[src/rtl/universal_shift_reg_seq.sv]
// universal_shift_reg_seq: command-driven universal shift register.
// Executes multi-step shift/rotate commands under a start/busy/done handshake.
// Ports:
//   clk, rst            - clock and synchronous active-high reset
//   start, mode, count  - command request, operation code, step count
//   p_din               - parallel load data
//   s_left_din          - serial input entering the LSB on left shifts
//   s_right_din         - serial input entering the MSB on right shifts
//   p_dout              - register contents
//   s_left_dout         - p_dout MSB
//   s_right_dout        - p_dout LSB
//   busy                - multi-step command in progress
//   done                - single-cycle completion pulse
module universal_shift_reg_seq #(
  parameter int unsigned WIDTH = 8,
  parameter int unsigned CNT_W = 4
) (
  input  logic             clk,
  input  logic             rst,
  input  logic             start,
  input  logic [2:0]       mode,
  input  logic [CNT_W-1:0] count,
  input  logic [WIDTH-1:0] p_din,
  input  logic             s_left_din,
  input  logic             s_right_din,
  output logic [WIDTH-1:0] p_dout,
  output logic             s_left_dout,
  output logic             s_right_dout,
  output logic             busy,
  output logic             done
);

  localparam logic [0:0] IDLE = 1'b0;
  localparam logic [0:0] RUN  = 1'b1;

  localparam logic [2:0] M_HOLD = 3'b000;
  localparam logic [2:0] M_SHR  = 3'b001;
  localparam logic [2:0] M_SHL  = 3'b010;
  localparam logic [2:0] M_LOAD = 3'b011;
  localparam logic [2:0] M_ROR  = 3'b100;
  localparam logic [2:0] M_ROL  = 3'b101;
  localparam logic [2:0] M_ASR  = 3'b110;

  logic [0:0]       state_q, state_d;
  logic [2:0]       mode_q, mode_d;
  logic [CNT_W-1:0] rem_q, rem_d;
  logic [WIDTH-1:0] data_q, data_d;
  logic             done_q, done_d;
  logic [WIDTH-1:0] step_val;

  // One single-bit step of the latched operation.
  always_comb begin
    step_val = data_q;
    case (mode_q)
      M_SHR:   step_val = {s_right_din, data_q[WIDTH-1:1]};
      M_SHL:   step_val = {data_q[WIDTH-2:0], s_left_din};
      M_ROR:   step_val = {data_q[0], data_q[WIDTH-1:1]};
      M_ROL:   step_val = {data_q[WIDTH-2:0], data_q[WIDTH-1]};
      M_ASR:   step_val = {data_q[WIDTH-1], data_q[WIDTH-1:1]};
      default: step_val = data_q;
    endcase
  end

  // Next-state and datapath control.
  always_comb begin
    state_d = state_q;
    mode_d  = mode_q;
    rem_d   = rem_q;
    data_d  = data_q;
    done_d  = 1'b0;
    if (state_q == IDLE) begin
      if (start) begin
        if (mode == M_LOAD) begin
          data_d = p_din;
          done_d = 1'b1;
        end else if (mode == M_HOLD || mode == 3'b111 || count == '0) begin
          // Hold, reserved and zero-length commands complete immediately.
          done_d = 1'b1;
        end else begin
          mode_d  = mode;
          rem_d   = count;
          state_d = RUN;
        end
      end
    end else begin
      data_d = step_val;
      rem_d  = rem_q - CNT_W'(1);
      if (rem_q == CNT_W'(1)) begin
        state_d = IDLE;
        done_d  = 1'b1;
      end
    end
  end

  // State register; reset has priority over any command.
  always_ff @(posedge clk) begin
    if (rst) begin
      state_q <= IDLE;
      mode_q  <= M_HOLD;
      rem_q   <= '0;
      data_q  <= '0;
      done_q  <= 1'b0;
    end else begin
      state_q <= state_d;
      mode_q  <= mode_d;
      rem_q   <= rem_d;
      data_q  <= data_d;
      done_q  <= done_d;
    end
  end

  assign p_dout       = data_q;
  assign s_left_dout  = data_q[WIDTH-1];
  assign s_right_dout = data_q[0];
  assign busy         = (state_q == RUN);
  assign done         = done_q;

endmodule

[config.mk]
export PLATFORM = asap7
export DESIGN_NAME = universal_shift_reg_seq
export DESIGN_NICKNAME = d
export VERILOG_FILES = /design/src/rtl/universal_shift_reg_seq.sv
export SDC_FILE = /design/constraint.sdc
export NUM_CORES = 1
export LEC_CHECK = 0
export BUFFER_PORTS_ARGS = -buffer_cell BUFx2_ASAP7_75t_R
export CAP_MARGIN = 20
export CORE_AREA = 2 2 6.3 9.6
export CORNER = BC
export DETAILED_ROUTE_END_ITERATION = 10
export DIE_AREA = 0 0 8.3 11.6
export PLACE_DENSITY = 0.82
export SLEW_MARGIN = 20
export SYNTH_ARGS = -nofsm -noshare
export SYNTH_HDL_FRONTEND = slang
export SYNTH_SLANG_ARGS = --single-unit
[constraint.sdc]
# times in ps, capacitances in fF
create_clock -name clk -period 305 [get_ports clk]
set_input_delay 15.25 -clock clk [delete_from_list [all_inputs] [get_ports clk]]
set_output_delay 15.25 -clock clk [all_outputs]
set_load 1 [all_outputs]
[asap7_excerpts/config.mk]
# Some lines of asap7/config.mk
# The design's config.mk overrides what is set with ?=.
export DONT_USE_CELLS          = *x1p*_ASAP7* *xp*_ASAP7*
export DONT_USE_CELLS          += SDF* ICG*
export PLACE_DENSITY ?= 0.60
export MIN_ROUTING_LAYER       ?= M2
export MIN_CLK_ROUTING_LAYER   ?= M4
export MAX_ROUTING_LAYER       ?= M7
[asap7_excerpts/tech.lef]
# Some lines of asap7/lef/asap7_tech_1x_201209.lef
LAYER M1
  TYPE ROUTING ;
  DIRECTION VERTICAL ;
  PITCH 0.036 ;
  WIDTH 0.018 ;
END M1
LAYER M2
  TYPE ROUTING ;
  DIRECTION HORIZONTAL ;
  WIDTH 0.018 ;
  PITCH 0.045 0.036 ;
END M2
LAYER M3
  TYPE ROUTING ;
  DIRECTION VERTICAL ;
  PITCH 0.036 ;
  WIDTH 0.018 ;
END M3
LAYER M4
  TYPE ROUTING ;
  DIRECTION HORIZONTAL ;
  PITCH 0.048 ;
  WIDTH 0.024 ;
END M4
LAYER M5
  TYPE ROUTING ;
  DIRECTION VERTICAL ;
  PITCH 0.048 ;
  WIDTH 0.024 ;
END M5
LAYER M6
  TYPE ROUTING ;
  DIRECTION HORIZONTAL ;
  PITCH 0.064 ;
  WIDTH 0.032 ;
END M6
LAYER M7
  TYPE ROUTING ;
  DIRECTION VERTICAL ;
  PITCH 0.064 ;
  WIDTH 0.032 ;
  TYPE ROUTING ;
  DIRECTION VERTICAL ;
END M7
# Some lines of asap7/lef/asap7sc7p5t_28_R_1x_220121a.lef
SITE asap7sc7p5t
  CLASS CORE ;
  SIZE 0.054 BY 0.270 ;
END asap7sc7p5t
[asap7_excerpts/setRC.tcl]
# Some lines of asap7/setRC.tcl
# Resistance in kohm and capacitance in fF, per um of wire. Final timing uses extracted values instead.
set_layer_rc -layer M2 -resistance 4.62311E-02 -capacitance 1.84542E-01
set_layer_rc -layer M3 -resistance 3.63251E-02 -capacitance 1.53955E-01
set_layer_rc -layer M4 -resistance 2.03083E-02 -capacitance 1.89434E-01
set_layer_rc -layer M5 -resistance 1.93005E-02 -capacitance 1.71593E-01
set_layer_rc -layer M6 -resistance 1.18619E-02 -capacitance 1.76146E-01
set_layer_rc -layer M7 -resistance 1.25311E-02 -capacitance 1.47030E-01
set_wire_rc -signal -resistance 3.23151E-02 -capacitance 1.73323E-01
set_wire_rc -clock -resistance 5.13971E-02 -capacitance 1.44549E-01
[asap7_excerpts/cells.lib]
/* Parts of the Liberty data used for synthesis and timing (excerpt, values as in the source).
   Cells: for some kinds of gate, the type with the most total area after synthesis. Some cells of
   the worst setup path after synthesis are included. Delay tables are given for some arcs of that
   path, cut to the rows and columns near its slews and loads. Of an arc's conditions, only those
   that set its delay on the path are kept. Units and nominal conditions, the same in each file, are
   given once. Everything else is left out. */
/* asap7/lib/NLDM/asap7sc7p5t_AO_RVT_FF_nldm_211120.lib.gz */
library (asap7sc7p5t_AO_RVT_FF_nldm_211120) {
  delay_model : table_lookup;
  capacitive_load_unit (1,ff);
  leakage_power_unit : "1pW";
  time_unit : "1ps";
  voltage_unit : "1V";
  nom_temperature : 0;
  nom_voltage : 0.77;
  operating_conditions (PVT_0P77V_0C) {
    process : 1;
    temperature : 0;
    voltage : 0.77;
  }
  lu_table_template (delay_template_7x7_x1) {
    variable_1 : input_net_transition;
    variable_2 : total_output_net_capacitance;
  }
  cell (AO21x1_ASAP7_75t_R) {
    area : 0.08748;
    leakage_power () {
      value : 82.0151;
    }
    pin (Y) {
      direction : output;
      function : "(A1 * A2) + (B)";
      timing () {
        related_pin : "A2";
        timing_sense : positive_unate;
        timing_type : combinational;
        cell_fall (delay_template_7x7_x1) {
          index_1 ("20, 40");
          index_2 ("0.72, 1.44");
          values ( \
            "17.4909, 19.6835", \
            "21.1703, 23.4258" \
          );
        }
      }
    }
    pin (A1) {
      direction : input;
      capacitance : 0.620008;
    }
    pin (A2) {
      direction : input;
      capacitance : 0.634173;
    }
    pin (B) {
      direction : input;
      capacitance : 0.634463;
    }
  }
}
/* asap7/lib/NLDM/asap7sc7p5t_INVBUF_RVT_FF_nldm_220122.lib.gz */
library (asap7sc7p5t_INVBUF_RVT_FF_nldm_211120) {
  lu_table_template (delay_template_7x7_x1) {
    variable_1 : input_net_transition;
    variable_2 : total_output_net_capacitance;
  }
  cell (INVx3_ASAP7_75t_R) {
    area : 0.0729;
    pin (Y) {
      direction : output;
      function : "!A";
      timing () {
        related_pin : "A";
        timing_sense : negative_unate;
        timing_type : combinational;
        cell_fall (delay_template_7x7_x1) {
          index_1 ("40, 80, 160");
          index_2 ("2.88, 5.76");
          values ( \
            "10.3766, 14.8628", \
            "12.9761, 18.9832", \
            "15.8353, 23.78" \
          );
        }
      }
    }
    pin (A) {
      direction : input;
      capacitance : 1.95945;
    }
  }
}
/* asap7/lib/NLDM/asap7sc7p5t_OA_RVT_FF_nldm_211120.lib.gz */
library (asap7sc7p5t_OA_RVT_FF_nldm_211120) {
  lu_table_template (delay_template_7x7_x1) {
    variable_1 : input_net_transition;
    variable_2 : total_output_net_capacitance;
  }
  cell (OA211x2_ASAP7_75t_R) {
    area : 0.11664;
    leakage_power () {
      value : 109.87;
    }
    pin (Y) {
      direction : output;
      function : "(A1 * B * C) + (A2 * B * C)";
      timing () {
        related_pin : "A1";
        timing_sense : positive_unate;
        timing_type : combinational;
        cell_fall (delay_template_7x7_x1) {
          index_1 ("5, 10");
          index_2 ("1.44, 2.88");
          values ( \
            "22.3442, 25.1284", \
            "23.382, 26.1797" \
          );
        }
      }
      timing () {
        related_pin : "B";
        timing_sense : positive_unate;
        timing_type : combinational;
        when : "(A1 * A2 * C)";
        cell_fall (delay_template_7x7_x1) {
          index_1 ("5, 10");
          index_2 ("1.44, 2.88");
          values ( \
            "25.5709, 28.4498", \
            "27.1545, 30.0301" \
          );
        }
      }
    }
    pin (A1) {
      direction : input;
      capacitance : 0.541166;
    }
    pin (A2) {
      direction : input;
      capacitance : 0.570419;
    }
    pin (B) {
      direction : input;
      capacitance : 0.437017;
    }
    pin (C) {
      direction : input;
      capacitance : 0.447261;
    }
  }
}
/* asap7/lib/NLDM/asap7sc7p5t_SIMPLE_RVT_FF_nldm_211120.lib.gz */
library (asap7sc7p5t_SIMPLE_RVT_FF_nldm_250407) {
  lu_table_template (delay_template_7x7) {
    variable_1 : input_net_transition;
    variable_2 : total_output_net_capacitance;
  }
  cell (OR3x2_ASAP7_75t_R) {
    area : 0.10206;
    pin (Y) {
      direction : output;
      function : "(A) + (B) + (C)";
      timing () {
        related_pin : "C";
        timing_sense : positive_unate;
        timing_type : combinational;
        cell_fall (delay_template_7x7) {
          index_1 ("5, 10, 20");
          index_2 ("5.76, 11.52, 23.04");
          values ( \
            "32.0677, 39.999, 54.1627", \
            "32.9567, 40.8896, 55.0685", \
            "34.6591, 42.5824, 56.7753" \
          );
        }
      }
    }
    pin (A) {
      direction : input;
      capacitance : 0.654571;
    }
    pin (B) {
      direction : input;
      capacitance : 0.613134;
    }
    pin (C) {
      direction : input;
      capacitance : 0.643408;
    }
  }
}
/* asap7/lib/NLDM/asap7sc7p5t_SEQ_RVT_FF_nldm_220123.lib */
library (asap7sc7p5t_SEQ_RVT_FF_nldm_220123) {
  lu_table_template (delay_template_7x7) {
    variable_1 : input_net_transition;
    variable_2 : total_output_net_capacitance;
  }
  cell (DFFHQNx1_ASAP7_75t_R) {
    area : 0.2916;
    leakage_power () {
      value : 150.698;
    }
    pin (QN) {
      direction : output;
      function : "IQN";
      timing () {
        related_pin : "CLK";
        timing_sense : non_unate;
        timing_type : rising_edge;
        cell_rise (delay_template_7x7) {
          index_1 ("5, 10, 20");
          index_2 ("5.76, 11.52, 23.04");
          values ( \
            "51.6495, 67.6078, 98.0141", \
            "53.2093, 69.1807, 99.5755", \
            "55.7888, 71.7458, 102.15" \
          );
        }
      }
    }
    pin (CLK) {
      direction : input;
      capacitance : 0.52201;
    }
    pin (D) {
      direction : input;
      capacitance : 0.62135;
    }
    ff (IQN,IQNN) {
      clocked_on : "CLK";
      next_state : "!D";
    }
  }
}
==> Word-level counts from Yosys, hierarchy flattened <==
Cells that the tools add are included.
{ "word_totals": {"register_bits": 17, "wordCells": 51, "out_inout_bits": 12} }
{ "classes": {"addsub": 1, "eq_ne": 13, "mux": 18, "reduce_logical": 10, "bitwise": 3} }
{ "ops": {"columns": ["operator", "count"], "rows": [
  ["case mux 8 bit (5 select lines)", 1],
  ["two-way mux 8 bit", 3],
  ["two-way mux 4 bit", 4],
  ["== test 3 bit (second input constant)", 4],
  ["two-way mux 1 bit", 10],
  ["AND reduction 4 bit", 2],
  ["== test 3 x 2 -> 1 bit (second input constant)", 2],
  ["inequality test 2 bit (second input constant)", 3],
  ["inequality test 6 x 1 -> 1 bit (second input constant)", 1],
  ["AND reduction 3 bit", 2],
  ["inequality test 5 x 1 -> 1 bit (second input constant)", 1],
  ["== test 4 x 1 -> 1 bit (second input constant)", 1],
  ["logical NOT 4 bit", 1],
  ["nonzero test 2 bit", 2],
  ["subtractor 4 x 1 -> 4 bit (second input constant)", 1],
  ["== test 3 x 1 -> 1 bit (second input constant)", 1],
  ["logical NOT 3 bit", 1],
  ["NOT 1 bit", 3],
  ["logical OR 1 bit", 2]
]} }

==> Depth between registers and ports, before layout <==
{ "logic_depth": {"depth_word": 7, "depth_mapped": 7} }

==> Worst setup path before layout <==
No wires, ideal clock.
{ "synth_path": {"kind": "flip-flop to flip-flop", "startpoint": "register mode_q[1]", "endpoint": "register data_q[1], in the netlist p_dout[1]", "setup_slack_ps": 133.6, "path_buffers": 0, "t_arrival_ps": 161.3, "path_stages_with_launch": 6, "setup_time_ps": 10.1, "path_cell_list": "DFFHQNx1 INVx3 OR3x2 AO21x1 OA211x2 OA211x2"} }
{ "synth_between": {"elab_chain_cells": 3} }
{ "synth_lines": {"columns": ["item", "line", "rtl"], "rows": [
  ["from (decl)", "45", "logic [2:0] mode_q, mode_d;"],
  ["from (signal assigned)", "105", "mode_q <= mode_d;"],
  ["== test 3 bit, or another cell as far along", "54", "case (mode_q)"],
  ["inequality test 6 x 1 -> 1 bit (no line) or case mux 8 bit (5 select lines) (tied branches)", null, null],
  ["AND reduction 3 bit (no line) or two-way mux 8 bit (tied branches)", null, null],
  ["to (signal assigned)", "107", "data_q <= data_d;"],
  ["to (decl)", "47", "logic [WIDTH-1:0] data_q, data_d;"]
]} }
Parallel ways exist; a longest one is shown, timed or not.
A chain may end at the register's enable or synchronous reset.

==> Worst setup path after layout <==
{ "layout_path": {"startpoint": "register mode_q[1]", "endpoint": "register data_q[5], in the netlist p_dout[5]"} }
Same word-level chain as after synthesis.

==> Cells and area after synthesis, for the excerpt's cell types <==
{ "synth_cell_usage": {"columns": ["cell_type", "count", "area_um2"], "rows": [
  ["DFFHQNx1", 17, 4.957],
  ["OA211x2", 17, 1.983],
  ["AO21x1", 19, 1.662],
  ["OR3x2", 1, 0.102],
  ["INVx3", 1, 0.073],
  ["types not in the excerpt (26)", 82, 7.742],
  ["all cells", 137, 16.519]
]} }

==> Worst setup path after synthesis, arc by arc <==
No wires, ideal clock.
{ "synth_path_start": {"kind": "flip-flop to flip-flop", "launch_clock_arrival_ps": 0.0} }
{ "synth_path_arcs": {"columns": ["cell_type", "arc", "edge_in_out", "in_slew_ps", "load_fF", "cell_delay_ps", "out_arrival_ps"], "rows": [
  ["DFFHQNx1", "CLK->QN", "rise->rise", 0.0, 6.19, 51.3, 51.3],
  ["INVx3", "A->Y", "rise->fall", 44.4, 4.27, 12.9, 64.2],
  ["OR3x2", "C->Y", "fall->fall", 16.3, 6.03, 34.4, 98.6],
  ["AO21x1", "A2->Y", "fall->fall", 22.0, 0.43, 17.0, 115.6],
  ["OA211x2", "B->Y", "fall->fall", 6.1, 0.54, 24.1, 139.7],
  ["OA211x2", "A1->Y", "fall->fall", 9.0, 0.62, 21.6, 161.3]
]} }
{ "synth_capture": {"t_arrival_ps": 161.3, "t_required_ps": 294.9, "setup_slack_ps": 133.6} }

==> results.sh <==
export IMPL_synth_area_leaders="DFFHQNx1 (30%), OA211x2 (12%), AO21x1 (10%), NAND2x1 (6.4%), INVx1 (4.5%)"
export IMPL_cts_tree="done"
export IMPL_hold_violations=0
export IMPL_final_setup_worst_slack_ps=129
export IMPL_htree_num_levels=1
export IMPL_grt_pass1_wl_um=584
export IMPL_synth_top_area_share_pct=30.0
export IMPL_synth_nets=157
export IMPL_pwr_share_comb_pct=35.7
export IMPL_clk_pin_slew_ps=21
export IMPL_grt_use_m3_pct=9.37
export IMPL_grt_pass1_vias=1318
export IMPL_syn_area_per_cell_um2=0.121
export IMPL_cts_setup_buffers=0
export IMPL_busiest_layer="M3"
export IMPL_fp_coreArea_um2=30.7
export IMPL_routabilityCongestion=0.508
export IMPL_power_switching_uw=74.0
export IMPL_io_pins=32
export IMPL_arrival_ps=202
export IMPL_outcome="complete, no violations"
export IMPL_ant_nets=0
export IMPL_numClockSinks=17
export IMPL_p_int_uw=159
export IMPL_crit_path_max_fanout=7
export IMPL_ctsResizeCount=0
export IMPL_grt_m2_usage_pct=8.54
export IMPL_fp_dieH_um=11.6
export IMPL_clock_latency_ps=32
export IMPL_wl_per_cell_um=1.58
export IMPL_finalSetupViolCount=0
export IMPL_clockBufferDepth=2
export IMPL_final_max_slew_viol_count=0
export IMPL_start_util_pct=53.8
export IMPL_p_leak_nw=11.9
export IMPL_hpwl_um=294
export IMPL_slew_headroom_pct=82.5
export IMPL_netSwitchingFraction_pct=31.7
export IMPL_clock_fmax_mhz=5680
export IMPL_ir_drop_v=0.00306
export IMPL_power_share_clock_pct=18.8
export IMPL_drive_gt1_share_pct=44.3
export IMPL_vias=1328
export IMPL_wl_m2_um=120
export IMPL_fin_skew_ps=2.16
export IMPL_final_nets=188
export IMPL_antenna_cells=0
export IMPL_crit_path_end_kind="flip-flop"
export IMPL_std_cell_rows=27
export IMPL_grt_use_m4_pct=2.44
export IMPL_min_path_type="in -> reg"
export IMPL_critPathSlowestCell="DFFHQNx1"
export IMPL_routed_wl_um=350
export IMPL_post_route_util_pct=65.0
export IMPL_synth_cell_type_count=31
export IMPL_dieArea_um2=96.3
export IMPL_grtUsageTotal_pct=4.53
export IMPL_crit_family="flip-flops"
export IMPL_critPathRequiredTime_ps=331
export IMPL_drv_cap=0
export IMPL_drc=0
export IMPL_die_x_um=8.30
export IMPL_grt_max_degree=24
export IMPL_fin_total_pwr_uw=233
export IMPL_postCtsHoldBufs=3
export IMPL_wl_m3_um=180
export IMPL_syn_to_final_growth_pct=20.8
export IMPL_dr_wl_m4_um=37
export IMPL_crit_type="reg -> reg"
export IMPL_layout_min_cycle_time_ps=176
export IMPL_synth_area_um2=16.5
export IMPL_pre_cts_ws_ps=125
export IMPL_crit_chain="INVx3 > OR3x2 > NAND2x2 > OA211x2 > OA211x2"
export IMPL_fin_crit_sh_pct=57.7
export IMPL_synth_yosys_seq_area_share_pct=30.0
export IMPL_worst_path_buf_inv=1
export IMPL_viasPerCell=6.01
export IMPL_tightest_slew_ps=56.0
export IMPL_syn_inst=137
export IMPL_yosys_warnings=1
export IMPL_grt_overflow_total=0
export IMPL_power_density_nw_per_um2=11700
export IMPL_yosys_area_top_type="DFFHQNx1"
export IMPL_start_kind="flip-flop"
export IMPL_port_buffers=31
export IMPL_drt_first_pass_iters=3
export IMPL_rsz0062_at_grt="false"
export IMPL_cp_slowest_stage_delay_ps=59
export IMPL_setup_tns_ps=0
export IMPL_numCtsBuffers=3
export IMPL_synth_seq_cells=17
export IMPL_p_seq_share_pct=45.5
export IMPL_drt_initial_drc_count=48
export IMPL_async_flop_share_pct=0
export IMPL_synth_ff_type="DFFHQNx1"
export IMPL_cts_root_buf="BUFx2"
export IMPL_crit_top_cell="OA211x2"
[per-layer routing]
layer  vias up  part of all wire, %
M2         704                   34
M6           0                    0
M3          68                   51
M5           0                  3.4
M7           -                    0
M4          14                   11
M1         542                    -
[power by group through the flow]
stage          Clock [mW]  Combinational (mW)  Sequential (mW)
6_report           0.0438              0.0833            0.106
4_1_cts            0.0442              0.0834            0.106
3_5_place_dp            0              0.0822            0.109
3_3_place_gp            0              0.0813            0.109
2_1_floorplan           0              0.0715            0.108
5_1_grt            0.0474              0.0876            0.107
[cells in the mapped netlist (2+ instances only)]
master     n
AND2x2     2
AND3x1     4
AND4x1     3
AO21x1    19
AOI21x1    4
BUFx2      7
BUFx6f     2
DFFHQNx1  17
INVx1     17
NAND2x1   12
NOR2x1     3
OA211x2   17
OA21x2     5
OR2x2      2
OR3x1      4
OR4x1      3
XOR2x2     2
[flip-flops by register name, indices dropped and copies added, names as in the netlist]
register	cells
done	1
mode_q	3
rem_q	4
p_dout	8
busy	1
[cell usage in the layout (no fill, tap or decap)]
cell type / instances
NOR2x1: 3
OA211x2: 17
AO21x1: 19
AOI21x1: 4
OA21x2: 5
AND3x1: 4
OR3x2: 1
AND4x1: 3
OR3x1: 4
XNOR2x2: 1
NAND2x2: 1
AND2x4: 1
INVx3: 1
AND2x2: 2
DFFHQNx1: 17
AO221x1: 1
NAND2x1: 12
OR4x1: 3
BUFx2: 39
AO32x1: 1
AOI221x1: 1
OR2x2: 2
OAI21x1: 1
BUFx3: 1
AOI211x1: 1
NAND3x1: 1
INVx1: 17
OAI22x1: 1
OA22x2: 1
XOR2x2: 2
[logic make-up (layout without fill, tap and decap cells)]
| logic type | count (synthesis) | after routing | share of synthesized area, % |
|---|---|---|---|
| XOR/XNOR | 3 | 3 | 2.91 |
| AND/OR/NAND/NOR | 37 | 37 | 21.4 |
| buffers and inverters | 28 | 58 | 11.4 |
| AO/OA/AOI/OAI | 52 | 52 | 34.3 |
| flip-flops | 17 | 17 | 30.0 |
[worst paths after layout]
| kind | from | end | slack, ps | depth (start not counted) |
|---|---|---|---|---|
| worst min-delay path | mode[2] | mode_q[2] | 3 | 2 |
| worst max register to register | mode_q[1] | p_dout[5] | 129 | 5 |
| worst max-delay path | mode_q[1] | p_dout[5] | 129 | 5 |
| worst min register to register | p_dout[0] | p_dout[0] | 47 | 1 |
[cell type report]
class,count,area [um2]
inverter,18,0.816
timing repair buffer,36,2.64
tap,54,1.57
sequential,17,4.96
fill,184,10.7
multi-input combinational,92,9.68
clock buffer,4,0.292
[through the flow]
step | instance area, um2 | std cells | hold WS (ps)
floorplan | 16.5 | 137 | 20.0
global placement | 19.4 | 213 | 32.0
detailed placement | 19.4 | 213 | 31.8
CTS | 19.9 | 220 | 0.0757
global route | 20.0 | 221 | 1.51
finish | 20.0 | 221 | 2.96
(Power assumes the default switching activity.)
